File: config.mk
export PLATFORM = ihp-sg13g2
export DESIGN_NAME = unsigned_restore_div_16x8_flat
export DESIGN_NICKNAME = d
export VERILOG_FILES = /design/src/rtl/unsigned_restore_div_16x8_if.sv /design/src/rtl/unsigned_restore_div_16x8.sv /design/src/flat_wrapper.sv
export SDC_FILE = /design/constraint.sdc
export NUM_CORES = 1
export LEC_CHECK = 0
export BUFFER_PORTS_ARGS = -buffer_cell sg13g2_buf_2
export CAP_MARGIN = 10
export CORE_MARGIN = 35
export CORE_UTILIZATION = 50
export DETAILED_ROUTE_END_ITERATION = 8
export GPL_ROUTABILITY_DRIVEN = 0
export PLACE_DENSITY = 0.72
export SYNTH_ARGS = -nofsm -noshare
export SYNTH_HDL_FRONTEND = slang
export SYNTH_SLANG_ARGS = --single-unit
File: constraint.sdc
create_clock -name clk -period 1.75 [get_ports clk]
set_input_delay 0.0875 -clock clk [delete_from_list [all_inputs] [get_ports clk]]
set_output_delay 0.0875 -clock clk [all_outputs]
set_load 0.005 [all_outputs]
File: src/rtl/unsigned_restore_div_16x8_if.sv
// unsigned_restore_div_16x8_if: request/result bundle for the 16/8 restoring divider.
interface unsigned_restore_div_16x8_if;
    logic        start;
    logic [15:0] z;
    logic [7:0]  y;
    logic        busy;
    logic        done;
    logic [7:0]  q;
    logic [7:0]  r;
    logic        ovf;
    modport master (output start, z, y, input busy, done, q, r, ovf);
    modport slave (input start, z, y, output busy, done, q, r, ovf);
endinterface

File: src/rtl/unsigned_restore_div_16x8.sv
// unsigned_restore_div_16x8: 16/8 unsigned restoring divider, one quotient bit per cycle.
// DIV_APPROX_L4_EN: clear dividend bits [3:0] at latch time.
module unsigned_restore_div_16x8 (
    input logic clk,
    input logic rst,
    unsigned_restore_div_16x8_if.slave bus
);
    typedef enum logic [1:0] {IDLE, CALC, DONE} state_t;
    state_t      state, state_nx;
    logic [15:0] zm;
    logic        ovf_in, accept, neg;
    logic [7:0]  rem, dq, y_l, sub, rem_nx, dq_nx, q_reg, r_reg;
    logic        ovf_reg;
    logic [8:0]  p;
    logic [2:0]  cnt;
`ifdef DIV_APPROX_L4_EN
    assign zm = {bus.z[15:4], 4'h0};
`else
    assign zm = bus.z;
`endif
    // quotient fits in 8 bits only when the upper byte is below the divisor
    assign ovf_in = (bus.y == 8'd0) || (zm[15:8] >= bus.y);
    assign accept = bus.start && (state != CALC);
    assign p = {rem, dq[7]};
    assign neg = p < {1'b0, y_l};
    assign sub = p[7:0] - y_l;
    assign rem_nx = neg ? p[7:0] : sub;
    assign dq_nx = {dq[6:0], ~neg};
    always_ff @(posedge clk) begin
        if (rst) state <= IDLE;
        else state <= state_nx;
    end
    always_comb begin
        state_nx = accept ? (ovf_in ? DONE : CALC)
                 : (state == CALC) ? ((cnt == 3'd7) ? DONE : CALC)
                 : IDLE;
    end
    always_comb begin
        bus.busy = state == CALC;
        bus.done = state == DONE;
    end
    // rem/dq form one shifting {remainder, dividend->quotient} pair
    always_ff @(posedge clk) begin
        if (rst) begin
            rem <= 8'd0;
            dq <= 8'd0;
            y_l <= 8'd0;
            cnt <= 3'd0;
            q_reg <= 8'd0;
            r_reg <= 8'd0;
            ovf_reg <= 1'b0;
        end else if (accept) begin
            rem <= zm[15:8];
            dq <= zm[7:0];
            y_l <= bus.y;
            cnt <= 3'd0;
            if (ovf_in) begin
                q_reg <= 8'hFF;
                r_reg <= 8'h00;
                ovf_reg <= 1'b1;
            end
        end else if (state == CALC) begin
            rem <= rem_nx;
            dq <= dq_nx;
            cnt <= cnt + 3'd1;
            if (cnt == 3'd7) begin
                q_reg <= dq_nx;
                r_reg <= rem_nx;
                ovf_reg <= 1'b0;
            end
        end
    end
    assign bus.q = q_reg;
    assign bus.r = r_reg;
    assign bus.ovf = ovf_reg;
endmodule

File: src/flat_wrapper.sv
// flat-port wrapper written by rule: the top's interface ports become plain ports
module unsigned_restore_div_16x8_flat 
  (clk, rst, bus_start, bus_z, bus_y, bus_busy, bus_done, bus_q, bus_r, bus_ovf);
  unsigned_restore_div_16x8_if bus_i ();
  input logic clk;
  input logic rst;
  input wire logic [$bits(bus_i.start)-1:0] bus_start;
  input wire logic [$bits(bus_i.z)-1:0] bus_z;
  input wire logic [$bits(bus_i.y)-1:0] bus_y;
  output wire logic [$bits(bus_i.busy)-1:0] bus_busy;
  output wire logic [$bits(bus_i.done)-1:0] bus_done;
  output wire logic [$bits(bus_i.q)-1:0] bus_q;
  output wire logic [$bits(bus_i.r)-1:0] bus_r;
  output wire logic [$bits(bus_i.ovf)-1:0] bus_ovf;
  assign bus_i.start = bus_start;
  assign bus_i.z = bus_z;
  assign bus_i.y = bus_y;
  assign bus_busy = bus_i.busy;
  assign bus_done = bus_i.done;
  assign bus_q = bus_i.q;
  assign bus_r = bus_i.r;
  assign bus_ovf = bus_i.ovf;
  unsigned_restore_div_16x8 u_core (.clk(clk), .rst(rst), .bus(bus_i));
endmodule
==> metrics.yaml, run 1 <==
outcome:
  outcome: "finished clean"
critical_path:
  crit_path_cell_trace: "nor2b_1 > a221oi_1 > buf_2 > o21ai_1 > a21o_1 > nand3_1 > buf_1 > nand4_1 > nand3_1"
  start_kind: "flip-flop"
  cpPeakStageDelay_ns: 0.24
  crit_required_ns: 1.86
  endpoint_kind: "flip-flop"
  cpMostUsedCell: "nand3_1"
  path_max_fanout: 8
  path_buf_inv: 2
  crit_family: "simple AND/OR/NAND/NOR gates"
  crit_start: "u_core.y_l[1]"
  slowest_stage: "nand3_1"
  arrival_ns: 1.80
  worstSetupPathType: "reg -> reg"
  rr_startpoint: "u_core.y_l[1]"
logic_synthesis:
  synth_area_sq_um: 5530
  synthCells: 406
  yosys_warnings: 1
  avgSynthCellArea_sq_um: 13.6
  synth_flop_cell: "dfrbpq_1"
  ys_seq_area_frac: 0.408
  synth_seq_cells: 46
  synth_cell_types: 33
die:
  row_count: 27
  initial_core_util: 0.515
  core_sq_um: 10700
  io_pins: 46
  die_w_microns: 175
  die_area_sq_um: 30700
  taps: 0
  die_h_microns: 175
sta:
  skew_ns: 0.00780
  min_period_ns: 1.69
  setup_slack_ns: 0.0597
  max_slew_margin: 0.857
  fin_hold_ws_ns: 0.0386
  hold_viol: 0
  rsz0062_at_grt: "false"
  max_clock_freq_mhz: 592
  slew_viol_final: 0
  worst_slew_pin_slew_ns: 0.359
  setup_viol: 0
  fin_crit_sh: 0.966
  timing.setup.tns_ns: 0
  drv_fanout: 0
global_route:
  grt_max_degree: 9
  grt_usage: 0.0554
  grt_pass1_wl_microns: 19800
  antenna_found_initial: 0
  gr-total-overflow: 0
  grt_pass1_vias: 3035
cells_and_area:
  num-nets-final: 556
  antenna_cells: 0
  syn_to_final_growth_pct: 18.8
  nFillCells: 616
  drive_gt1_frac: 0.125
clocking:
  clock_path_buffers: 2
  cts_resized: 0
  numCtsBuffers: 9
  holdBufCountCts: 0
  insertion_delay_ns: 0.23
  cts_max_level: 3
  clk_pin_slew_worst_paths_ns: 0.05
  cts_tree: "done"
  cts-root-buf: "buf_4"
  clkSinkCount: 46
  cts_setup_buffers: 0
routing:
  totalWireLength_microns: 12900
  drc: 0
  viasPerCell: 6.05
  drtPass1Iterations: 4
  drtIter0Drc: 158
  wire_per_inst_microns: 24.4
  num_vias: 3202
  antenna_left: 0
place:
  dp_hpwl_microns: 10400
  io_buffers: 45
  dp_slack_ns: 0.138
min_path:
  hold_class: "in -> reg"
  worstHoldStart: "bus_y[4]"
pwr:
  peakVddDrop_mv: 5.31
  power_density_nw_per_um2: 380
  cellLeakagePower_nw: 280
job:
  drv_cap: 0
-- routing by layer --
metal | vias to the layer above | share of wire | routed length, microns | global-route usage
Metal5 | - | 0 | 0 | 0
Metal4 | 0 | 0.045 | 586 | 0
Metal3 | 112 | 0.45 | 5770 | 0.0857
Metal2 | 1434 | 0.51 | 6550 | 0.142
Metal1 | 1656 | - | - | -
-- power by group --
group | total [mW] | switching [mW] | internal (mW)
sequential | 1.56 | 0.0438 | 1.52
combinational | 0.495 | 0.303 | 0.192
clock | 0.439 | 0.245 | 0.193
-- worst register-to-register path: cells and delay by family, from the launching register on --
| kind | cells | stage delay [ns] |
|---|---|---|
| simple gates | 4 | 0.54 |
| compound gates | 3 | 0.46 |
| buf+inv | 2 | 0.35 |
| flops | 1 | 0.22 |
-- stage by stage --
stage	cells	total power, mW	area (sq um)	utilization
global route	529	2.60	6570	0.612
CTS	528	2.49	6560	0.611
global placement	517	2.05	6420	0.598
floorplan	451	1.89	5860	-
detailed placement	517	2.06	6420	0.598
finish	529	2.49	6570	0.612
-- logic make-up (layout without fill, tap and decap cells) --
| family | after synthesis | after routing | share of synthesized area |
|---|---|---|---|
| compound gates | 88 | 88 | 0.165 |
| xor+xnor | 4 | 4 | 0.0105 |
| buf+inv | 44 | 122 | 0.0502 |
| flops | 46 | 46 | 0.408 |
| mux | 9 | 9 | 0.0299 |
| other cells | 1 | 46 | 0.00131 |
| simple gates | 214 | 214 | 0.336 |
-- final cells by class --
type,instances,area (sq um),share of cell area
tie,46,334,0.0508
multi-input combinational,315,2990,0.456
timing repair buffer,86,711,0.108
clock inverter,2,10.9,0.00166
sequential,46,2250,0.343
clock buffer,9,131,0.0199
inverter,25,136,0.0207
-- Yosys cell counts, types with 2 or more instances --
cell	count	area share
nor2b_1	14	0.023
buf_2	2	0.0033
nand3b_1	2	0.0046
nand4_1	8	0.016
a21oi_1	28	0.046
buf_1	17	0.022
xnor2_1	3	0.0079
nor3_1	29	0.048
nand3_1	30	0.049
o21ai_1	29	0.048
and2_1	7	0.011
or2_2	4	0.0079
nand2_1	46	0.060
inv_1	25	0.025
nand2b_1	12	0.020
or4_1	2	0.0052
or2_1	3	0.0049
a221oi_1	12	0.031
and3_1	3	0.0069
dfrbpq_1	46	0.41
mux2_1	8	0.026
nor2_1	45	0.059
a21o_1	5	0.011
nor4_1	5	0.0098
a22oi_1	13	0.026
-- placed cells by master (no fill, tap or decap), types with 2 or more instances in the layout --
master	count
buf_2	48
nand2_1	46
dfrbpq_1	46
tiehi	46
nor2_1	45
buf_1	38
nand3_1	30
nor3_1	29
o21ai_1	29
a21oi_1	28
inv_1	27
nor2b_1	14
a22oi_1	13
nand2b_1	12
a221oi_1	12
buf_4	9
mux2_1	8
nand4_1	8
and2_1	7
a21o_1	5
nor4_1	5
or2_2	4
or2_1	3
and3_1	3
xnor2_1	3
nand3b_1	2
or4_1	2
-- final timing paths --
path | end | slack, ns | cells past startpoint
worst max-delay path | u_core.bus.r[0] | 0.06 | 9
worst min-delay path | u_core.y_l[4] | 0.04 | 3
worst max register to register | u_core.bus.r[0] | 0.06 | 9
worst min register to register | u_core.bus.q[5] | 0.30 | 2
Note: power is estimated with default switching activity, not from simulation.
==> run 2, diff against run 1 <==
--- a/config.mk
+++ b/config.mk
@@ -12,6 +12,7 @@
 export DETAILED_ROUTE_END_ITERATION = 8
 export GPL_ROUTABILITY_DRIVEN = 0
 export PLACE_DENSITY = 0.72
+export SETUP_SLACK_MARGIN = 0.5
 export SYNTH_ARGS = -nofsm -noshare
 export SYNTH_HDL_FRONTEND = slang
 export SYNTH_SLANG_ARGS = --single-unit
==> constraint.sdc (replaced) <==
create_clock -name clk -period 1.75 [get_ports clk]
set_input_delay 0.0875 -clock clk [delete_from_list [all_inputs] [get_ports clk]]
set_output_delay 0.0875 -clock clk [all_outputs]
set_load 0.05 [all_outputs]
==> run 2 against run 1 <==
Against the previous run:
- worst hold slack got worse by 0.0054 ns
- clock power grew 11%
- total power rose by 12%
- sequential share of layout area is 3.9 points lower
- die area is the same
- setup slack improved by 0.039 ns
- cell count increased by 14%
- clock-buffer cell count is 5 higher
- critical path type unchanged
- largest power group unchanged
==> metrics.yaml, run 2 (same netlist as run 1, synthesis figures left out) <==
min_path:
  hold_class: "in -> reg"  # unchanged
  worstHoldStart: "bus_y[5]"  # was bus_y[4]
routing:
  wire_per_inst_microns: 24.5  # was 24.4 microns
  viasPerCell: 6.02  # was 6.05
  wl_metal2_microns: 7740  # was 6550 microns
  totalWireLength_microns: 14900  # was 12900 microns
  num_vias: 3645  # was 3202
  top_layer: "Metal4"  # unchanged
  drtPass1Iterations: 4  # unchanged
  antenna_left: 0  # unchanged
  drc: 0  # unchanged
  dr_wl_metal4_microns: 1180  # was 586 microns
  wl_metal3_microns: 5930  # was 5770 microns
  drtIter0Drc: 354  # was 158
critical_path:
  path_max_fanout: 4  # was 8
  ff2ff_setup_slack_ns: 0.1  # was 0.06 ns
  crit_end: "u_core.bus.r[6]"  # was u_core.bus.r[0]
  arrival_ns: 1.77  # was 1.80 ns
  reg2reg_to: "u_core.bus.r[6]"  # was u_core.bus.r[0]
  rr_startpoint: "u_core.y_l[1]"  # unchanged
  r2r_cells: 11  # was 9
  start_kind: "flip-flop"  # unchanged
  crit_start: "u_core.y_l[1]"  # unchanged
  crit_required_ns: 1.87  # was 1.86 ns
  worstSetupPathType: "reg -> reg"  # unchanged
  endpoint_kind: "flip-flop"  # unchanged
cells_and_area:
  final_cell_mix: "83 x buf_1, 69 x buf_2, 46 x tiehi, 42 x nor2_1, 42 x dfrbpq_1"  # was 48 x buf_2, 46 x nand2_1, 46 x dfrbpq_1, 46 x tiehi, 45 x nor2_1
  design_area_sq_um: 7440  # was 6570 sq um
  antenna_cells: 0  # unchanged
  num-nets-final: 627  # was 556
  layout_commonest_cell: "buf_1"  # was buf_2
  drive_gt1_frac: 0.213  # was 0.125
  multiInputGateArea_sq_um: 3130  # was 2990 sq um
  syn_to_final_growth_pct: 34.5  # was 18.8%
  nFillCells: 536  # was 616
  regArea_sq_um: 2260  # was 2250 sq um
clocking:
  cts-root-buf: "buf_4"  # unchanged
  cts_tree: "done"  # unchanged
  insertion_delay_ns: 0.24  # was 0.23 ns
  clk_pin_slew_worst_paths_ns: 0.06  # was 0.05 ns
  clock_path_buffers: 2  # unchanged
  cts_max_level: 3  # unchanged
  clkSinkCount: 46  # unchanged
  numCtsBuffers: 9  # unchanged
  holdBufCountCts: 0  # unchanged
die:
  die_w_microns: 175  # unchanged
  core_sq_um: 10700  # unchanged
  die_h_microns: 175  # unchanged
  io_pins: 46  # unchanged
  die_area_sq_um: 30700  # unchanged
  row_count: 27  # unchanged
  initial_core_util: 0.515  # unchanged
  taps: 0  # unchanged
global_route:
  grt_pass1_vias: 3371  # was 3035
  grt_usage: 0.0619  # was 0.0554
  grt_max_degree: 9  # unchanged
  gr-total-overflow: 0  # unchanged
  antenna_found_initial: 0  # unchanged
  grt_pass1_wl_microns: 22200  # was 19800 microns
sta:
  max_slew_margin: 0.853  # was 0.857
  worst_slew_pin_slew_ns: 0.369  # was 0.359 ns
  timing.setup.tns_ns: 0  # unchanged
  max_clock_freq_mhz: 606  # was 592 MHz
  slew_viol_final: 0  # unchanged
  rsz0062_at_grt: "true"  # was false
  setup_viol: 0  # unchanged
  fin_hold_ws_ns: 0.0332  # was 0.0386 ns
  fin_crit_sh: 0.944  # was 0.966
  drv_fanout: 0  # unchanged
  hold_viol: 0  # unchanged
  min_period_ns: 1.65  # was 1.69 ns
  skew_ns: 0.0127  # was 0.00780 ns
place:
  io_buffers: 45  # unchanged
  dp_hpwl_microns: 10300  # was 10400 microns
  placed_cell_area_sq_um: 6430  # was 6420 sq um
outcome:
  outcome: "finished clean"  # unchanged
pwr:
  peakVddDrop_mv: 4.99  # was 5.31 mV
  power_density_nw_per_um2: 374  # was 380 nW/um^2
  cellLeakagePower_nw: 246  # was 280 nW
job:
  drv_cap: 0  # unchanged
[run 2: worst min path at each step]
| stage | slack (ns) | depth (start not counted) | endpoint |
|---|---|---|---|
| after floorplan | 0.19 | 2 | u_core.y_l[2] |
| after global placement | 0.28 | 3 | u_core.y_l[1] |
| after detailed placement | 0.28 | 3 | u_core.y_l[0] |
| after CTS | 0.02 | 3 | u_core.y_l[5] |
| after global routing | 0.02 | 3 | u_core.y_l[5] |
| final | 0.03 | 3 | u_core.y_l[5] |
[run 2: critical path, cell delays in order, from the launching register on]
cell	delay, ns
dfrbpq_2	0.20
buf_2	0.08
nor2b_2	0.12
a221oi_1	0.05
buf_2	0.10
o21ai_1	0.21
buf_1	0.13
and2_1	0.10
mux2_1	0.16
a221oi_1	0.20
buf_1	0.12
o21ai_1	0.06
[run 2: timing repair]
action,CTS,global route
setup endpoints to repair,33,33
setup buffers,57,17
gates resized for setup,33,31
pin swaps,25,25
[run 2: area by class of cell]
| class | instances | area share |
|---|---|---|
| inverters | 25 | 0.0188 |
| tie cells | 46 | 0.0449 |
| flip-flops and latches | 46 | 0.304 |
| clock buffers | 14 | 0.0224 |
| repair buffers | 157 | 0.188 |
| multi-input cells | 315 | 0.420 |
| clock inverters | 2 | 0.00146 |
[run 2: stage by stage]
stage                util  std cells  worst slack, ns  power [mW]
floorplan               -        451            0.207        1.94
global placement    0.599        515            0.167        2.09
detailed placement  0.599        515            0.110        2.11
CTS                 0.668        588            0.255        2.69
global route        0.693        605           0.0302        2.89
finish              0.693        605           0.0985        2.78
[run 2: metal layers]
metal   track usage  up-vias
Metal1            -     1812
Metal2        0.164     1629
Metal3       0.0883      204
Metal4      0.00411        0
Metal5            0        -
[run 2: power breakdown]
| part | internal (mW) | switching (mW) | total, mW |
|---|---|---|---|
| Sequential | 1.52 | 0.0441 | 1.56 |
| Combinational | 0.318 | 0.416 | 0.734 |
| Clock | 0.225 | 0.262 | 0.487 |
==> run 3, diff against run 2 <==
--- a/config.mk
+++ b/config.mk
@@ -8,10 +8,10 @@
 export BUFFER_PORTS_ARGS = -buffer_cell sg13g2_buf_2
 export CAP_MARGIN = 10
 export CORE_MARGIN = 35
-export CORE_UTILIZATION = 50
+export CORE_UTILIZATION = 55
 export DETAILED_ROUTE_END_ITERATION = 8
 export GPL_ROUTABILITY_DRIVEN = 0
-export PLACE_DENSITY = 0.72
+export PLACE_DENSITY = 0.78
 export SETUP_SLACK_MARGIN = 0.5
 export SYNTH_ARGS = -nofsm -noshare
 export SYNTH_HDL_FRONTEND = slang
==> run 3 against run 2 <==
Against the previous run:
- clock skew fell by 0.0023 ns
- non-clock buffer count fell by 27
- worst hold slack improved by 0.0049 ns
- sequential power barely moved
- combinational power fell by 12%
- maximum frequency rose by 2.9%
- final area fell by 3.7%
- highest routed layer unchanged
- first-iteration DRC count fell by 33%
- sequential cell count did not move
- critical endpoint is now u_core.rem[4]
- largest power group unchanged
- setup slack improved by 0.047 ns
==> metrics.yaml, run 3 (same netlist as run 1, synthesis figures left out) <==
critical_path:
  start_kind: "flip-flop"  # unchanged
  worstSetupPathType: "reg -> reg"  # unchanged
  rr_startpoint: "u_core.y_l[0]"  # was u_core.y_l[1]
  arrival_ns: 1.72  # was 1.77 ns
  path_max_fanout: 4  # unchanged
  crit_start: "u_core.y_l[0]"  # was u_core.y_l[1]
  endpoint_kind: "flip-flop"  # unchanged
  crit_required_ns: 1.86  # was 1.87 ns
global_route:
  grt_pass1_vias: 3270  # was 3371
  grt_use_metal4: 0  # was 0.00411
  metal2_usage: 0.155  # was 0.164
  grt_usage: 0.0622  # was 0.0619
  grt_max_degree: 9  # unchanged
  grt_pass1_wl_microns: 20800  # was 22200 microns
  use_metal3: 0.0994  # was 0.0883
  antenna_found_initial: 0  # unchanged
  busiest_layer: "Metal2"  # unchanged
  gr-total-overflow: 0  # unchanged
sta:
  max_slew_margin: 0.880  # was 0.853
  setup_viol: 0  # unchanged
  worst_slew_pin_slew_ns: 0.301  # was 0.369 ns
  max_clock_freq_mhz: 623  # was 606 MHz
  fin_hold_ws_ns: 0.0381  # was 0.0332 ns
  hold_viol: 0  # unchanged
  rsz0062_at_grt: "true"  # unchanged
  setup_slack_ns: 0.145  # was 0.0985 ns
  min_period_ns: 1.60  # was 1.65 ns
  slew_viol_final: 0  # unchanged
  drv_fanout: 0  # unchanged
  timing.setup.tns_ns: 0  # unchanged
  fin_crit_sh: 0.917  # was 0.944
  skew_ns: 0.0104  # was 0.0127 ns
routing:
  drc: 0  # unchanged
  drtIter0Drc: 237  # was 354
  drtPass1Iterations: 4  # unchanged
  antenna_left: 0  # unchanged
  wire_per_inst_microns: 24.0  # was 24.5 microns
  num_vias: 3466  # was 3645
  viasPerCell: 6.00  # was 6.02
  totalWireLength_microns: 13900  # was 14900 microns
clocking:
  clkSinkCount: 46  # unchanged
  clock_path_buffers: 2  # unchanged
  clk_pin_slew_worst_paths_ns: 0.05  # was 0.06 ns
  cts-root-buf: "buf_4"  # unchanged
  numCtsBuffers: 9  # unchanged
  insertion_delay_ns: 0.23  # was 0.24 ns
  cts_tree: "done"  # unchanged
  cts_max_level: 3  # unchanged
outcome:
  outcome: "finished clean"  # unchanged
cells_and_area:
  num-nets-final: 600  # was 627
  post-route-util: 0.759  # was 0.693
  syn_to_final_growth_pct: 29.5  # was 34.5%
  antenna_cells: 0  # unchanged
  design_area_sq_um: 7160  # was 7440 sq um
  final_cell_mix: "68 x buf_1, 60 x buf_2, 46 x tiehi, 42 x nor2_1, 42 x dfrbpq_1"  # was 83 x buf_1, 69 x buf_2, 46 x tiehi, 42 x nor2_1, 42 x dfrbpq_1
  drive_gt1_frac: 0.194  # was 0.213
  layout_commonest_cell: "buf_1"  # unchanged
die:
  taps: 0  # unchanged
  die_area_sq_um: 29000  # was 30700 sq um
  io_pins: 46  # unchanged
  row_count: 25  # was 27
  die_h_microns: 170  # was 175 microns
  initial_core_util: 0.586  # was 0.515
  die_w_microns: 170  # was 175 microns
  core_sq_um: 9430  # was 10700 sq um
place:
  dp_slack_ns: 0.159  # was 0.110 ns
  dp_hpwl_microns: 10300  # about the same
  io_buffers: 45  # unchanged
  placed_cell_area_sq_um: 6440  # was 6430 sq um
min_path:
  worstHoldStart: "bus_y[0]"  # was bus_y[5]
  hold_class: "in -> reg"  # unchanged
job:
  drv_cap: 0  # unchanged
pwr:
  peakVddDrop_mv: 3.72  # was 4.99 mV
  power_density_nw_per_um2: 374  # about the same
  cellLeakagePower_nw: 183  # was 246 nW
-- run 3: cell types whose count changed in the layout (fill, tap and decap cells not counted), sizes merged --
cell / before / now
buf: 171 / 144
-- run 3: routing by layer --
metal / wire length [microns] / vias up / share of wire
Metal1: - / 1752 / -
Metal3: 6060 / 149 / 0.44
Metal4: 826 / 0 / 0.060
Metal2: 6990 / 1565 / 0.50
Metal5: 0 / - / 0
-- run 3: cell type report --
type / instances / area [sq um]
flip-flops and latches: 46 / 2260
repair buffers: 130 / 1160
tie cells: 46 / 334
clock buffers: 14 / 167
fillers: 428 / 2270
multi-input cells: 315 / 3090
clock inverters: 2 / 10.9
inverters: 25 / 140
-- run 3: worst max-delay path, stage by stage, from the launching register on --
cell and delay [ns]:
dfrbpq_2 0.19, nor2b_2 0.12, a221oi_1 0.09, buf_2 0.11, o21ai_1 0.15, buf_1 0.13, buf_1 0.07, buf_1 0.07
buf_1 0.09, a21o_1 0.15, and2_1 0.12, nand4_1 0.13, nand3_1 0.06
-- run 3: through the flow --
stage | cells | total power, mW
after floorplan | 451 | 1.94
after global placement | 518 | 2.09
after detailed placement | 518 | 2.10
after CTS | 565 | 2.63
after global routing | 578 | 2.79
final | 578 | 2.68
-- run 3: worst paths after layout --
check / cells after the start / endpoint / slack (ns)
setup reg to reg: 12 / u_core.rem[4] / 0.15
hold reg to reg: 2 / u_core.bus.r[6] / 0.29
setup / recovery: 12 / u_core.rem[4] / 0.15
hold / removal: 3 / u_core.y_l[0] / 0.04
-- run 3: report_power, final --
part | switching (mW) | internal (mW)
Sequential | 0.0433 | 1.52
Combinational | 0.382 | 0.267
Clock | 0.247 | 0.225
Total | 0.672 | 2.01
-- run 3: repair_timing --
action                     in CTS  in global routing
pin swaps                      16                 17
hold buffers                    0                  0
setup buffers                  31                 13
setup endpoints to repair      27                 30
gates resized for setup        23                 20
